File: src/rtl/fifo_sync_param.sv
`default_nettype none
// +----------------------------------------------------------------------------+
// | fifo_sync_param                                                            |
// | Parametrised single-clock FIFO with occupancy count, threshold flags,      |
// | sticky overflow/underflow errors, synchronous flush and read-valid strobe. |
// | Revision: 1.0                                                              |
// +----------------------------------------------------------------------------+
module fifo_sync_param #(
  parameter int DATA_W   = 8,
  parameter int ADDR_W   = 3,
  parameter int AF_LEVEL = 6,
  parameter int AE_LEVEL = 1
) (
  input  logic              clk,
  input  logic              reset_n,
  input  logic              en,
  input  logic              clear,
  input  logic              write,
  input  logic [DATA_W-1:0] data_in,
  input  logic              read,
  output logic [DATA_W-1:0] data_out,
  output logic              data_valid,
  output logic              empty,
  output logic              full,
  output logic              almost_full,
  output logic              almost_empty,
  output logic [ADDR_W:0]   count,
  output logic              overflow,
  output logic              underflow
);

  localparam int            c_DEPTH     = 1 << ADDR_W;
  localparam logic [ADDR_W:0] c_DEPTH_CNT = (ADDR_W+1)'(c_DEPTH);
  localparam logic [ADDR_W:0] c_AF_CNT    = (ADDR_W+1)'(AF_LEVEL);
  localparam logic [ADDR_W:0] c_AE_CNT    = (ADDR_W+1)'(AE_LEVEL);
  localparam logic [ADDR_W:0] c_ONE       = (ADDR_W+1)'(1);

  logic [DATA_W-1:0] r_mem [c_DEPTH];
  logic [ADDR_W-1:0] r_wr_ptr;
  logic [ADDR_W-1:0] r_rd_ptr;
  logic [ADDR_W:0]   r_count;
  logic [DATA_W-1:0] r_data_out;
  logic              r_data_valid;
  logic              r_overflow;
  logic              r_underflow;

  logic w_full;
  logic w_empty;
  logic w_active;
  logic w_wr_acc;
  logic w_rd_acc;

  assign w_full   = (r_count == c_DEPTH_CNT);
  assign w_empty  = (r_count == '0);
  // Flush takes priority: nothing is accepted in a clear cycle.
  assign w_active = en & ~clear;
  assign w_wr_acc = w_active & write & ~w_full;
  assign w_rd_acc = w_active & read & ~w_empty;

  always_ff @(posedge clk) begin
    if (w_wr_acc) begin
      r_mem[r_wr_ptr] <= data_in;
    end
  end

  always_ff @(posedge clk or negedge reset_n) begin
    if (!reset_n) begin
      r_wr_ptr     <= '0;
      r_rd_ptr     <= '0;
      r_count      <= '0;
      r_data_out   <= '0;
      r_data_valid <= 1'b0;
      r_overflow   <= 1'b0;
      r_underflow  <= 1'b0;
    end else if (clear) begin
      r_wr_ptr     <= '0;
      r_rd_ptr     <= '0;
      r_count      <= '0;
      r_data_valid <= 1'b0;
      r_overflow   <= 1'b0;
      r_underflow  <= 1'b0;
    end else if (en) begin
      r_data_valid <= w_rd_acc;
      if (w_wr_acc) begin
        r_wr_ptr <= r_wr_ptr + 1'b1;
      end
      if (w_rd_acc) begin
        r_data_out <= r_mem[r_rd_ptr];
        r_rd_ptr   <= r_rd_ptr + 1'b1;
      end
      case ({w_wr_acc, w_rd_acc})
        2'b10:   r_count <= r_count + c_ONE;
        2'b01:   r_count <= r_count - c_ONE;
        default: r_count <= r_count;
      endcase
      if (write && w_full) begin
        r_overflow <= 1'b1;
      end
      if (read && w_empty) begin
        r_underflow <= 1'b1;
      end
    end else begin
      r_data_valid <= 1'b0;
    end
  end

  assign data_out     = r_data_out;
  assign data_valid   = r_data_valid;
  assign empty        = w_empty;
  assign full         = w_full;
  assign almost_full  = (r_count >= c_AF_CNT);
  assign almost_empty = (r_count <= c_AE_CNT);
  assign count        = r_count;
  assign overflow     = r_overflow;
  assign underflow    = r_underflow;

endmodule
`default_nettype wire

File: config.mk
export PLATFORM = asap7
export DESIGN_NAME = fifo_sync_param
export DESIGN_NICKNAME = d
export VERILOG_FILES = /design/src/rtl/fifo_sync_param.sv
export SDC_FILE = /design/constraint.sdc
export NUM_CORES = 1
export LEC_CHECK = 0
export BUFFER_PORTS_ARGS = -buffer_cell BUFx4_ASAP7_75t_R
export CAP_MARGIN = 10
export CORE_MARGIN = 1.5
export CORE_UTILIZATION = 35
export CORNER = TC
export CTS_CLUSTER_DIAMETER = 30
export DETAILED_ROUTE_END_ITERATION = 10
export PLACE_DENSITY = 0.57
export RECOVER_POWER = 25
export SLEW_MARGIN = 10
export SYNTH_ARGS = -nofsm -noshare
export SYNTH_HDL_FRONTEND = slang
export SYNTH_SLANG_ARGS = --single-unit
File: constraint.sdc
# times in ps, capacitances in fF
create_clock -name clk -period 590 [get_ports clk]
set_input_delay 29.5 -clock clk [delete_from_list [all_inputs] [get_ports clk]]
set_output_delay 29.5 -clock clk [all_outputs]
set_load 0.5 [all_outputs]
==> reports/metrics.yaml, run 1 <==
grt_max_degree: 67
critPathKind: "register to register"
first_global_vias: 3599
syn_area_um2: 60.20
grt_util_all_layers: 0.05467
finalHoldViolCount: 0
dr.pass1.iters: 3
clock_skew_ps: 4.350
end_kind: "register"
ys_ff_latch: 85
grt_overflow: 0
path_clk_slew_ps: 26
post-route-min-period_ps: 364.1
reg2regPathDepth: 6
hold_class: "input pin to async pin"
power_density_mw_per_mm2: 6776
yosysWarningCount: 1
grt_use_m2: 0.1227
nFillCells: 843
die_x_um: 16.11
clk_latency_ps: 65
worstReg2RegStart: "count[1]$_DFFE_PN0P_"
vias_per_cell: 6.441
cts_made_buffers: 9
fmax_ghz: 2.747
m4_usage: 0.01061
synth_cell_types: 32
io_buffer_count: 32
rrSetupSlack_ps: 226
critical_path.max_fanout: 16
arrival_ps: 416
ant_nets: 0
fin_crit_sh: 0.6171
status: "finished, final reports clean"
cts_sinks: 85
tightestPinTransition_ps: 235.1
rsz0062_at_grt: "false"
cts_buffer_depth: 2
maxSlewViolCount: 0
drv_cap: 0
gp_congestion: 0.5151
synth_cells: 453
row_count: 48
layout.nets: 511
startpoint_type: "register"
dieArea_um2: 259.7
required_ps: 642
whs_ps: 9.942
use_m3: 0.1103
grt_pass1_wl_um: 1826
r2r-end: "r_mem[4][4]$_DFFE_PP_"
root_buffer: "BUFx4"
ys_seq_area_frac: 0.4422
synth.avg_cell_area_um2: 0.1329
wl_um: 1140
post_cts_resized: 0
routedWlPerCell_um: 1.906
cts_tree: "done"
layout-drive-gt1-share: 0.3586
initial_core_util: 0.3555
num_io_pins: 33
busiest_layer: "M2"
dieHeight_um: 16.11
fp.coreArea_um2: 169.4
drtIter0Drc: 71
relSlewSlack: 0.2654
area_growth_pct: 10.61
dpl.hpwl_um: 764.8
vdd_ir_drop_max_v: 0.002040
vias: 3852
htreeDepth: 3
setup_violations: 0
finalSetupTns_ps: 0
drc: 0
p_leak_nw: 57.80
antenna_cells: 0
## worst max-delay path: stages, from the launching register on
cell and delay (ps):
DFFASRHQNx1 94, AND3x1 42, NAND2x2 27, INVx4 16, OR5x1 106, NAND2x1 30, OA21x2 26
## report_power, final
| group | switching, mW | internal [mW] |
|---|---|---|
| logic | 0.0441 | 0.0723 |
| registers | 0.0170 | 0.196 |
| clock network | 0.0609 | 0.0612 |
| total | 0.122 | 0.329 |
## final cells by class
cell class	count	area [um2]	area share
Multi-Input combinational cell	279	27.45	0.4123
Sequential cell	85	26.62	0.3998
Timing Repair Buffer	44	4.155	0.06240
Tap cell	96	2.799	0.04204
Inverter	57	2.581	0.03876
Clock buffer	12	1.764	0.02649
Tie cell	21	0.9185	0.01379
Clock inverter	4	0.2916	0.004379
## cells in the final DEF (no fill, tap or decap), drive strengths merged
master	Yosys	routed
DFFHQN	64	64
XNOR2	3	3
AO32	3	3
OR5	6	6
AND2	13	13
XOR2	1	1
TIEHI	1	21
NOR3	1	1
AO21	10	10
OA211	32	32
OAI21	4	4
NAND2	101	101
OR3	7	7
AND3	11	11
OA21	67	67
INV	57	61
BUF	31	56
NOR2	3	3
OR4	14	14
AOI21	1	1
DFFASRHQN	21	21
AOI211	1	1
AND4	1	1
## cell families (layout without fill, tap and decap cells)
| logic type | count (synthesis) | in the layout | share of synthesized area |
|---|---|---|---|
| other | 1 | 21 | 0.0007266 |
| buffers and inverters | 88 | 117 | 0.1008 |
| flip-flops | 85 | 85 | 0.4422 |
| AO/OA/AOI/OAI | 118 | 118 | 0.2085 |
| XOR/XNOR | 4 | 4 | 0.01066 |
| AND/OR/NAND/NOR | 157 | 157 | 0.2371 |
## flip-flops by register name, indices dropped and copies added (netlist names)
register and count:
overflow 1, underflow 1, data_valid 1, r_rd_ptr 3, count 4, r_wr_ptr 3, data_out 8, r_mem 64
## Yosys cell counts
library cell  number  area [um2]
AND3x1            10      0.8748
BUFx12f            1      0.2624
OR3x1              7      0.6124
OA211x2           32       3.732
DFFASRHQNx1       21       7.961
INVx2              1     0.05832
INVx3              1     0.07290
OR4x1             14       1.429
BUFx4f             1      0.1166
AND3x2             1      0.1021
AO21x1            10      0.8748
AO32x1             3      0.3499
XNOR2x2            3      0.4811
OA21x2            67       6.838
NOR3x1             1      0.1604
AND2x2            13       1.137
TIEHIx1            1     0.04374
AOI21x1            1      0.1166
DFFHQNx1          64       18.66
NAND2x1          100       8.748
NAND2x2            1      0.1458
AND4x1             1      0.1021
BUFx3              8      0.6998
BUFx2              9      0.6561
INVx4              1     0.08748
OR5x1              6      0.6998
INVx1             54       2.362
AOI211x1           1      0.1750
XOR2x2             1      0.1604
BUFx6f            12       1.750
OAI21x1            4      0.4666
NOR2x1             3      0.2624
## timing repair
item | 4_1_cts | 5_1_grt
hold endpoints to repair | 78 | 0
hold buffers | 11 | 0
endpoints found under the setup margin | 0 | 0
setup buffers | 0 | 0
## metal layers
| layer | wire length [um] | up-vias |
|---|---|---|
| M7 | 0 | - |
| M4 | 42 | 41 |
| M5 | 45 | 0 |
| M2 | 499 | 2115 |
| M6 | 0 | 0 |
| M3 | 554 | 132 |
| M1 | - | 1564 |
## metrics by stage
stage | utilization | total power [mW] | worst slack, ps | cells | cell area [um2]
6_report | 0.3932 | 0.4512 | 225.9 | 598 | 66.59
5_1_grt | 0.3932 | 0.4670 | 210.4 | 598 | 66.59
4_1_cts | 0.3933 | 0.4546 | 233.3 | 598 | 66.60
3_5_place_dp | 0.3764 | 0.3358 | 234.2 | 571 | 63.74
3_3_place_gp | 0.3764 | 0.3351 | 235.6 | 571 | 63.74
2_1_floorplan | - | 0.3025 | 304.2 | 473 | 61.08
## worst max path at each step
| stage | start | end | slack (ps) |
|---|---|---|---|
| after global routing | count[1]$_DFFE_PN0P_ | r_mem[4][6]$_DFFE_PP_ | 210 |
| after global placement | count[1]$_DFFE_PN0P_ | r_mem[4][6]$_DFFE_PP_ | 236 |
| after CTS | count[1]$_DFFE_PN0P_ | r_mem[4][6]$_DFFE_PP_ | 233 |
| final | count[1]$_DFFE_PN0P_ | r_mem[4][4]$_DFFE_PP_ | 226 |
| after floorplan | count[1]$_DFFE_PN0P_ | r_mem[4][6]$_DFFE_PP_ | 304 |
| after detailed placement | count[1]$_DFFE_PN0P_ | r_mem[4][6]$_DFFE_PP_ | 234 |
Power figures use the tool's default switching activity.
==> run 2, diff against run 1 <==
--- a/config.mk
+++ b/config.mk
@@ -12,7 +12,7 @@
 export CORNER = TC
 export CTS_CLUSTER_DIAMETER = 30
 export DETAILED_ROUTE_END_ITERATION = 10
-export PLACE_DENSITY = 0.57
+export PLACE_DENSITY = 0.59
 export RECOVER_POWER = 25
 export SLEW_MARGIN = 10
 export SYNTH_ARGS = -nofsm -noshare
==> constraint.sdc (replaced) <==
# times in ps, capacitances in fF
create_clock -name clk -period 300 [get_ports clk]
set_input_delay 15 -clock clk [delete_from_list [all_inputs] [get_ports clk]]
set_output_delay 15 -clock clk [all_outputs]
set_load 0.5 [all_outputs]
==> reports/metrics.yaml, run 2 (synthesis results as in run 1) <==
status: "finished, final reports clean"
startpoint_type: "register"
hold_class: "input pin to register"
cts_tree: "done"
m4_usage: 0.01390  # +0.003287
initial_core_util: 0.3555  # unchanged
fin_crit_sh: 0.9606  # +0.3436
power_frac_seq: 0.448  # -0.024
layout.nets: 542  # +6.1%
grt_pass1_wl_um: 1889  # +3.5%
ant_nets: 0  # unchanged
first_global_vias: 3790  # +5.3%
pwr-share-comb: 0.263  # +0.005
drv_cap: 0  # unchanged
dr.pass1.iters: 3  # unchanged
routedWlPerCell_um: 1.862  # -2.3%
arrival_ps: 342  # -74 ps
p_sw_mw: 0.2389  # +96%
dpl.hpwl_um: 783  # +2.4%
vias_per_cell: 6.413  # -0.44%
grt_max_degree: 33  # -51%
maxSlewViolCount: 0  # unchanged
fmax_ghz: 3.470  # +26%
critical_path.max_fanout: 16  # unchanged
layout-drive-gt1-share: 0.3977  # +0.03918
post-route-min-period_ps: 288.2  # -75.88 ps
whs_ps: 4.170  # -5.771 ps
dieHeight_um: 16.11  # unchanged
clk_latency_ps: 65  # about the same
vdd_ir_drop_max_v: 0.003137  # +54%
grt_use_m2: 0.1241  # +0.001409
largest_register: "r_mem"
num_io_pins: 33  # unchanged
io_buffer_count: 32  # unchanged
cts_made_buffers: 9  # unchanged
finalCoreUtilization: 0.4128  # +0.01963
finalHoldViolCount: 0  # unchanged
critPathKind: "register to register"
grt_util_all_layers: 0.05697  # +0.002292
drc: 0  # unchanged
nFillCells: 823  # -2.4%
rsz0062_at_grt: "false"
layout_common_cells: "100 x NAND2x1, 67 x OA21x2, 64 x DFFHQNx1"
fp.coreArea_um2: 169.4  # unchanged
gp_congestion: 0.5105  # -0.89%
clock_skew_ps: 4.181  # -0.1698 ps
antenna_cells: 0  # unchanged
htreeDepth: 3  # unchanged
layout_commonest_cell: "NAND2x1"
relSlewSlack: 0.7013  # +0.4358
root_buffer: "BUFx4"
end_kind: "register"
swShare: 0.2578  # -0.01249
grt_overflow: 0  # unchanged
p_leak_nw: 64.27  # +11%
cts_sinks: 85  # unchanged
die_x_um: 16.11  # unchanged
drtIter0Drc: 94  # +32%
area_growth_pct: 16.13
path_clk_slew_ps: 26  # about the same
p_clk_frac: 0.290  # +0.019
dieArea_um2: 259.7  # unchanged
use_m3: 0.1159  # +0.005608
finalSetupTns_ps: 0  # unchanged
p_int_mw: 0.6880  # +110%
post_cts_resized: 0  # unchanged
busiest_layer: "M2"
vias: 4034  # +4.7%
setup_violations: 0  # unchanged
cts_buffer_depth: 2  # unchanged
tightestPinTransition_ps: 95.59  # -139.5 ps
required_ps: 354  # -289 ps
row_count: 48  # unchanged
largest_register_ffs: 64  # unchanged
wl_um: 1171  # +2.7%
p_total_mw: 0.9270  # +110%
power_density_mw_per_mm2: 13260  # +96%
[run 2: cell count changes in the layout (fill, tap and decap cells not counted), moves of 2 or more]
| cell | before | now |
|---|---|---|
| BUFx2 | 11 | 26 |
| BUFx6f | 0 | 8 |
| INVx3 | 5 | 1 |
| BUFx4f | 0 | 2 |
| BUFx3 | 1 | 11 |
[run 2: power by group through the flow]
stage	registers (mW)	logic [mW]	clock network [mW]
6_report	0.415	0.243	0.268
5_1_grt	0.418	0.259	0.282
4_1_cts	0.416	0.244	0.272
3_5_place_dp	0.428	0.239	0
3_3_place_gp	0.428	0.237	0
2_1_floorplan	0.424	0.171	0
[run 2: worst paths after layout]
check	start	to	slack, ps	cells after the start
max in group asynchronous	reset_n	r_wr_ptr[1]$_DFFE_PN0P_	260	4
min reg2reg	r_mem[3][3]$_DFFE_PP_	r_mem[3][3]$_DFFE_PP_	65	2
min in group asynchronous	reset_n	data_valid$_DFF_PN0_	10	4
max reg2reg	count[1]$_DFFE_PN0P_	r_mem[7][5]$_DFFE_PP_	12	7
min	data_in[4]	r_mem[0][4]$_DFFE_PP_	4	3
max	count[1]$_DFFE_PN0P_	r_mem[7][5]$_DFFE_PP_	12	7
[run 2: stage by stage]
step	setup slack [ps]	area [um2]	instances
2_1_floorplan	14.21	61.08	473
4_1_cts	11.89	69.52	624
3_5_place_dp	12.36	65.61	587
6_report	11.81	69.91	629
5_1_grt	3.091	69.91	629
3_3_place_gp	18.54	65.61	587
[run 2: routing by layer]
layer	up-vias	routed length, um	share of wire
M1	1626	-	-
M2	2212	477	0.41
M3	153	583	0.50
M4	43	63	0.054
M5	0	47	0.040
M6	0	0	0
M7	-	0	0
[run 2: repair_timing]
item                                    in CTS  in global routing
endpoints found under the setup margin       0                  2
hold buffers                                21                  3
endpoints found under the hold margin       87                 12
setup buffers                                0                  2
[run 2: cell type report]
type | count | area, um2 | area share
multi-input combinational | 279 | 27.47 | 0.3929
sequential | 85 | 26.62 | 0.3808
timing repair buffer | 75 | 7.144 | 0.1022
tap | 96 | 2.799 | 0.04004
inverter | 57 | 2.581 | 0.03691
clock buffer | 16 | 2.377 | 0.03399
tie | 21 | 0.9185 | 0.01314
[run 2: critical path, stage by stage (launching register included)]
cell	delay [ps]
DFFASRHQNx1	75
AND3x2	34
NAND2x2	23
INVx4	16
OR5x1	55
BUFx6f	29
NAND2x1	14
OA21x2	23
==> run 3, diff against run 2 <==
--- a/config.mk
+++ b/config.mk
@@ -5,14 +5,14 @@
 export SDC_FILE = /design/constraint.sdc
 export NUM_CORES = 1
 export LEC_CHECK = 0
+export ABC_AREA = 1
 export BUFFER_PORTS_ARGS = -buffer_cell BUFx4_ASAP7_75t_R
 export CAP_MARGIN = 10
 export CORE_MARGIN = 1.5
 export CORE_UTILIZATION = 35
 export CORNER = TC
-export CTS_CLUSTER_DIAMETER = 30
+export CTS_CLUSTER_DIAMETER = 15
 export DETAILED_ROUTE_END_ITERATION = 10
-export PLACE_DENSITY = 0.59
 export RECOVER_POWER = 25
 export SLEW_MARGIN = 10
 export SYNTH_ARGS = -nofsm -noshare
==> reports/metrics.yaml, run 3 <==
cts_buffer_depth: 2  # unchanged
seqCellArea_um2: 26.62  # unchanged
maxSlewViolCount: 0  # unchanged
io_buffer_count: 32  # unchanged
place_area_um2: 73.09  # +11%
cts_tree: "done"
post_synth_and_or_nand_nor_area_fraction: 0.2712  # +0.03405
status: "finished, final reports clean"
ys.flop_type: "DFFHQNx1"
end_kind: "register"
rsz0062_at_grt: "false"
gp_congestion: 0.5541  # +8.5%
die_x_um: 16.87  # +4.7%
crit_family: "simple AND/OR/NAND/NOR gates"
whs_ps: 10.24  # +6.067 ps
hold_class: "input pin to async pin"
synth_cells: 524  # +16%
grt_util_all_layers: 0.06827  # +0.01130
relSlewSlack: 0.6059  # -0.09542
root_buffer: "BUFx4"
p_clk_frac: 0.255  # -0.035
dieArea_um2: 284.7  # +9.7%
synthTopCellsByArea: "DFFHQNx1 28%, DFFASRHQNx1 12%, NAND2x1 12%"
p_total_mw: 0.8598  # -7.2%
dpl.hpwl_um: 1078  # +38%
initial_core_util: 0.3610  # +0.005555
layout-drive-gt1-share: 0.1932  # -0.2045
largest_register: "r_mem"
p_leak_nw: 65.78  # +2.4%
design_area_um2: 76.01  # +8.7%
layout_commonest_cell: "NAND2x1"
synthTopCellsByCount: "90 x NAND2x1, 84 x AO21x1, 65 x OR3x1"
critical_path.max_fanout: 26  # +10
grt_overflow: 0  # unchanged
wl_um: 1584  # +35%
fp.coreArea_um2: 186.6  # +10%
critPathKind: "register to register"
critPathBufInv: 1  # -1
clock_skew_ps: 4.897  # +0.7169 ps
cp_cell_sequence: "AND2x2 > NAND2x1 > NAND2x2 > NOR2x2 > BUFx6f > AO21x1 > NAND2x1"
fin_crit_sh: 0.9752  # +0.01457
grt_max_degree: 27  # -18%
first_global_vias: 4538  # +20%
drv_cap: 0  # unchanged
cts_made_buffers: 9  # unchanged
setup_violations: 0  # unchanged
ant_nets: 0  # unchanged
layout.nets: 599  # +11%
multi_input_area_um2: 35.68  # +30%
synth-async-reset-ratio: 0.2471  # unchanged
power_frac_seq: 0.482  # +0.034
finalHoldViolCount: 0  # unchanged
nFillCells: 957  # +16%
tightestPinTransition_ps: 126.1  # +30.53 ps
dr.pass1.iters: 4  # +1
cpMostUsedCell: "NAND2x1"
yosysTopAreaCellShare: 0.2770  # -0.03301
clk_latency_ps: 67  # +2 ps
synth_top_area_cell: "DFFHQNx1"
path_clk_slew_ps: 27  # about the same
p_sw_mw: 0.2690  # +13%
pwr-share-comb: 0.263  # about the same
ys_seq_area_frac: 0.3952  # -0.04709
swShare: 0.3128  # +0.05506
yosys.area_share.adder: 0  # unchanged
htreeDepth: 3  # unchanged
dieHeight_um: 16.87  # +4.7%
synth-compound-area-share: 0.2465  # +0.03796
drtIter0Drc: 124  # +32%
yosysMostFrequentCell: "NAND2x1"
synth.avg_cell_area_um2: 0.1286  # -3.2%
vias_per_cell: 7.104  # +11%
yosysWarningCount: 1  # unchanged
routedWlPerCell_um: 2.296  # +23%
fmax_ghz: 3.418  # -1.5%
row_count: 50  # +4.2%
num_io_pins: 33  # unchanged
p_int_mw: 0.5908  # -14%
vias: 4902  # +22%
antenna_cells: 0  # unchanged
max_stage_delay_ps: 81  # +6 ps
startpoint_type: "register"
area_growth_pct: 12.81
synth_comb_area_leader: "simple AND/OR/NAND/NOR gates"
largest_register_ffs: 64  # unchanged
post-route-min-period_ps: 292.6  # +4.370 ps
cp_slowest_cell: "DFFASRHQNx1"
finalSetupTns_ps: 0  # unchanged
syn_area_um2: 67.37  # +12%
synth_cell_types: 28  # -13%
synth_xor_area_frac: 0.007141  # -0.003515
drc: 0  # unchanged
arrival_ps: 346  # +4 ps
ys_ff_latch: 85  # unchanged
grt_pass1_wl_um: 2452  # +30%
required_ps: 353  # about the same
vdd_ir_drop_max_v: 0.002698  # -14%
cts_sinks: 85  # unchanged
layout_common_cells: "87 x NAND2x1, 84 x AO21x1, 65 x OR3x1"
power_density_mw_per_mm2: 11310  # -15%
==> run 3: final timing paths <==
path | start | depth (start not counted) | slack [ps] | end
worst max-delay path | count[1]$_DFFE_PN0P_ | 7 | 7 | r_mem[1][7]$_DFFE_PP_
worst min-delay path | reset_n | 4 | 10 | data_valid$_DFF_PN0_
worst max register to register | count[1]$_DFFE_PN0P_ | 7 | 7 | r_mem[1][7]$_DFFE_PP_
worst min register to register | r_mem[0][4]$_DFFE_PP_ | 2 | 63 | r_mem[0][4]$_DFFE_PP_
max in group asynchronous | reset_n | 4 | 260 | data_out[5]$_DFFE_PN0P_
min in group clk | data_in[4] | 4 | 11 | r_mem[0][4]$_DFFE_PP_
==> run 3: tightest hold or removal path: stages <==
cell,delay [ps]
BUFx2,13
BUFx2,15
BUFx4,21
BUFx2,50
==> run 3: final cells by class <==
| cell class | count | share of cell area |
|---|---|---|
| clock inverter | 3 | 0.004220 |
| sequential | 85 | 0.3503 |
| clock buffer | 13 | 0.01937 |
| multi-input combinational | 359 | 0.4694 |
| timing repair buffer | 61 | 0.07654 |
| tap | 100 | 0.03837 |
| inverter | 48 | 0.02973 |
| tie | 21 | 0.01209 |
==> run 3: power by group through the flow <==
stage	Combinational, mW	Sequential [mW]	Clock, mW
6_report	0.226	0.415	0.219
4_1_cts	0.226	0.415	0.220
3_5_place_dp	0.223	0.428	0
5_1_grt	0.238	0.417	0.230
3_3_place_gp	0.221	0.427	0
2_1_floorplan	0.163	0.422	0
==> run 3: per-layer routing <==
metal,global-route usage,up-vias,wire length (um)
M6,0,0,0
M1,-,1846,-
M3,0.1374,251,791
M5,0.01832,0,40
M7,0,-,0
M2,0.1605,2765,637
M4,0.01457,40,116
==> run 3: what timing repair did <==
item | CTS | global route
setup endpoints to repair | 0 | 28
hold buffers | 9 | 1
setup buffers | 0 | 1
hold endpoints to repair | 29 | 1
gates resized for setup | 0 | 4
==> run 3: metrics by stage <==
stage / cells / setup slack, ps / util
CTS: 687 / 7.380 / 0.4048
global placement: 662 / 13.68 / 0.3916
floorplan: 544 / 41.70 / -
detailed placement: 662 / 10.04 / 0.3916
global route: 690 / 1.549 / 0.4073
finish: 690 / 7.438 / 0.4073
==> run 3: logic make-up (layout without fill, tap and decap cells) <==
family,after synthesis,in the layout
XOR/XNOR,3,3
AND/OR/NAND/NOR,195,196
AO/OA/AOI/OAI,160,160
flip-flops,85,85
other,1,21
buffers and inverters,80,125
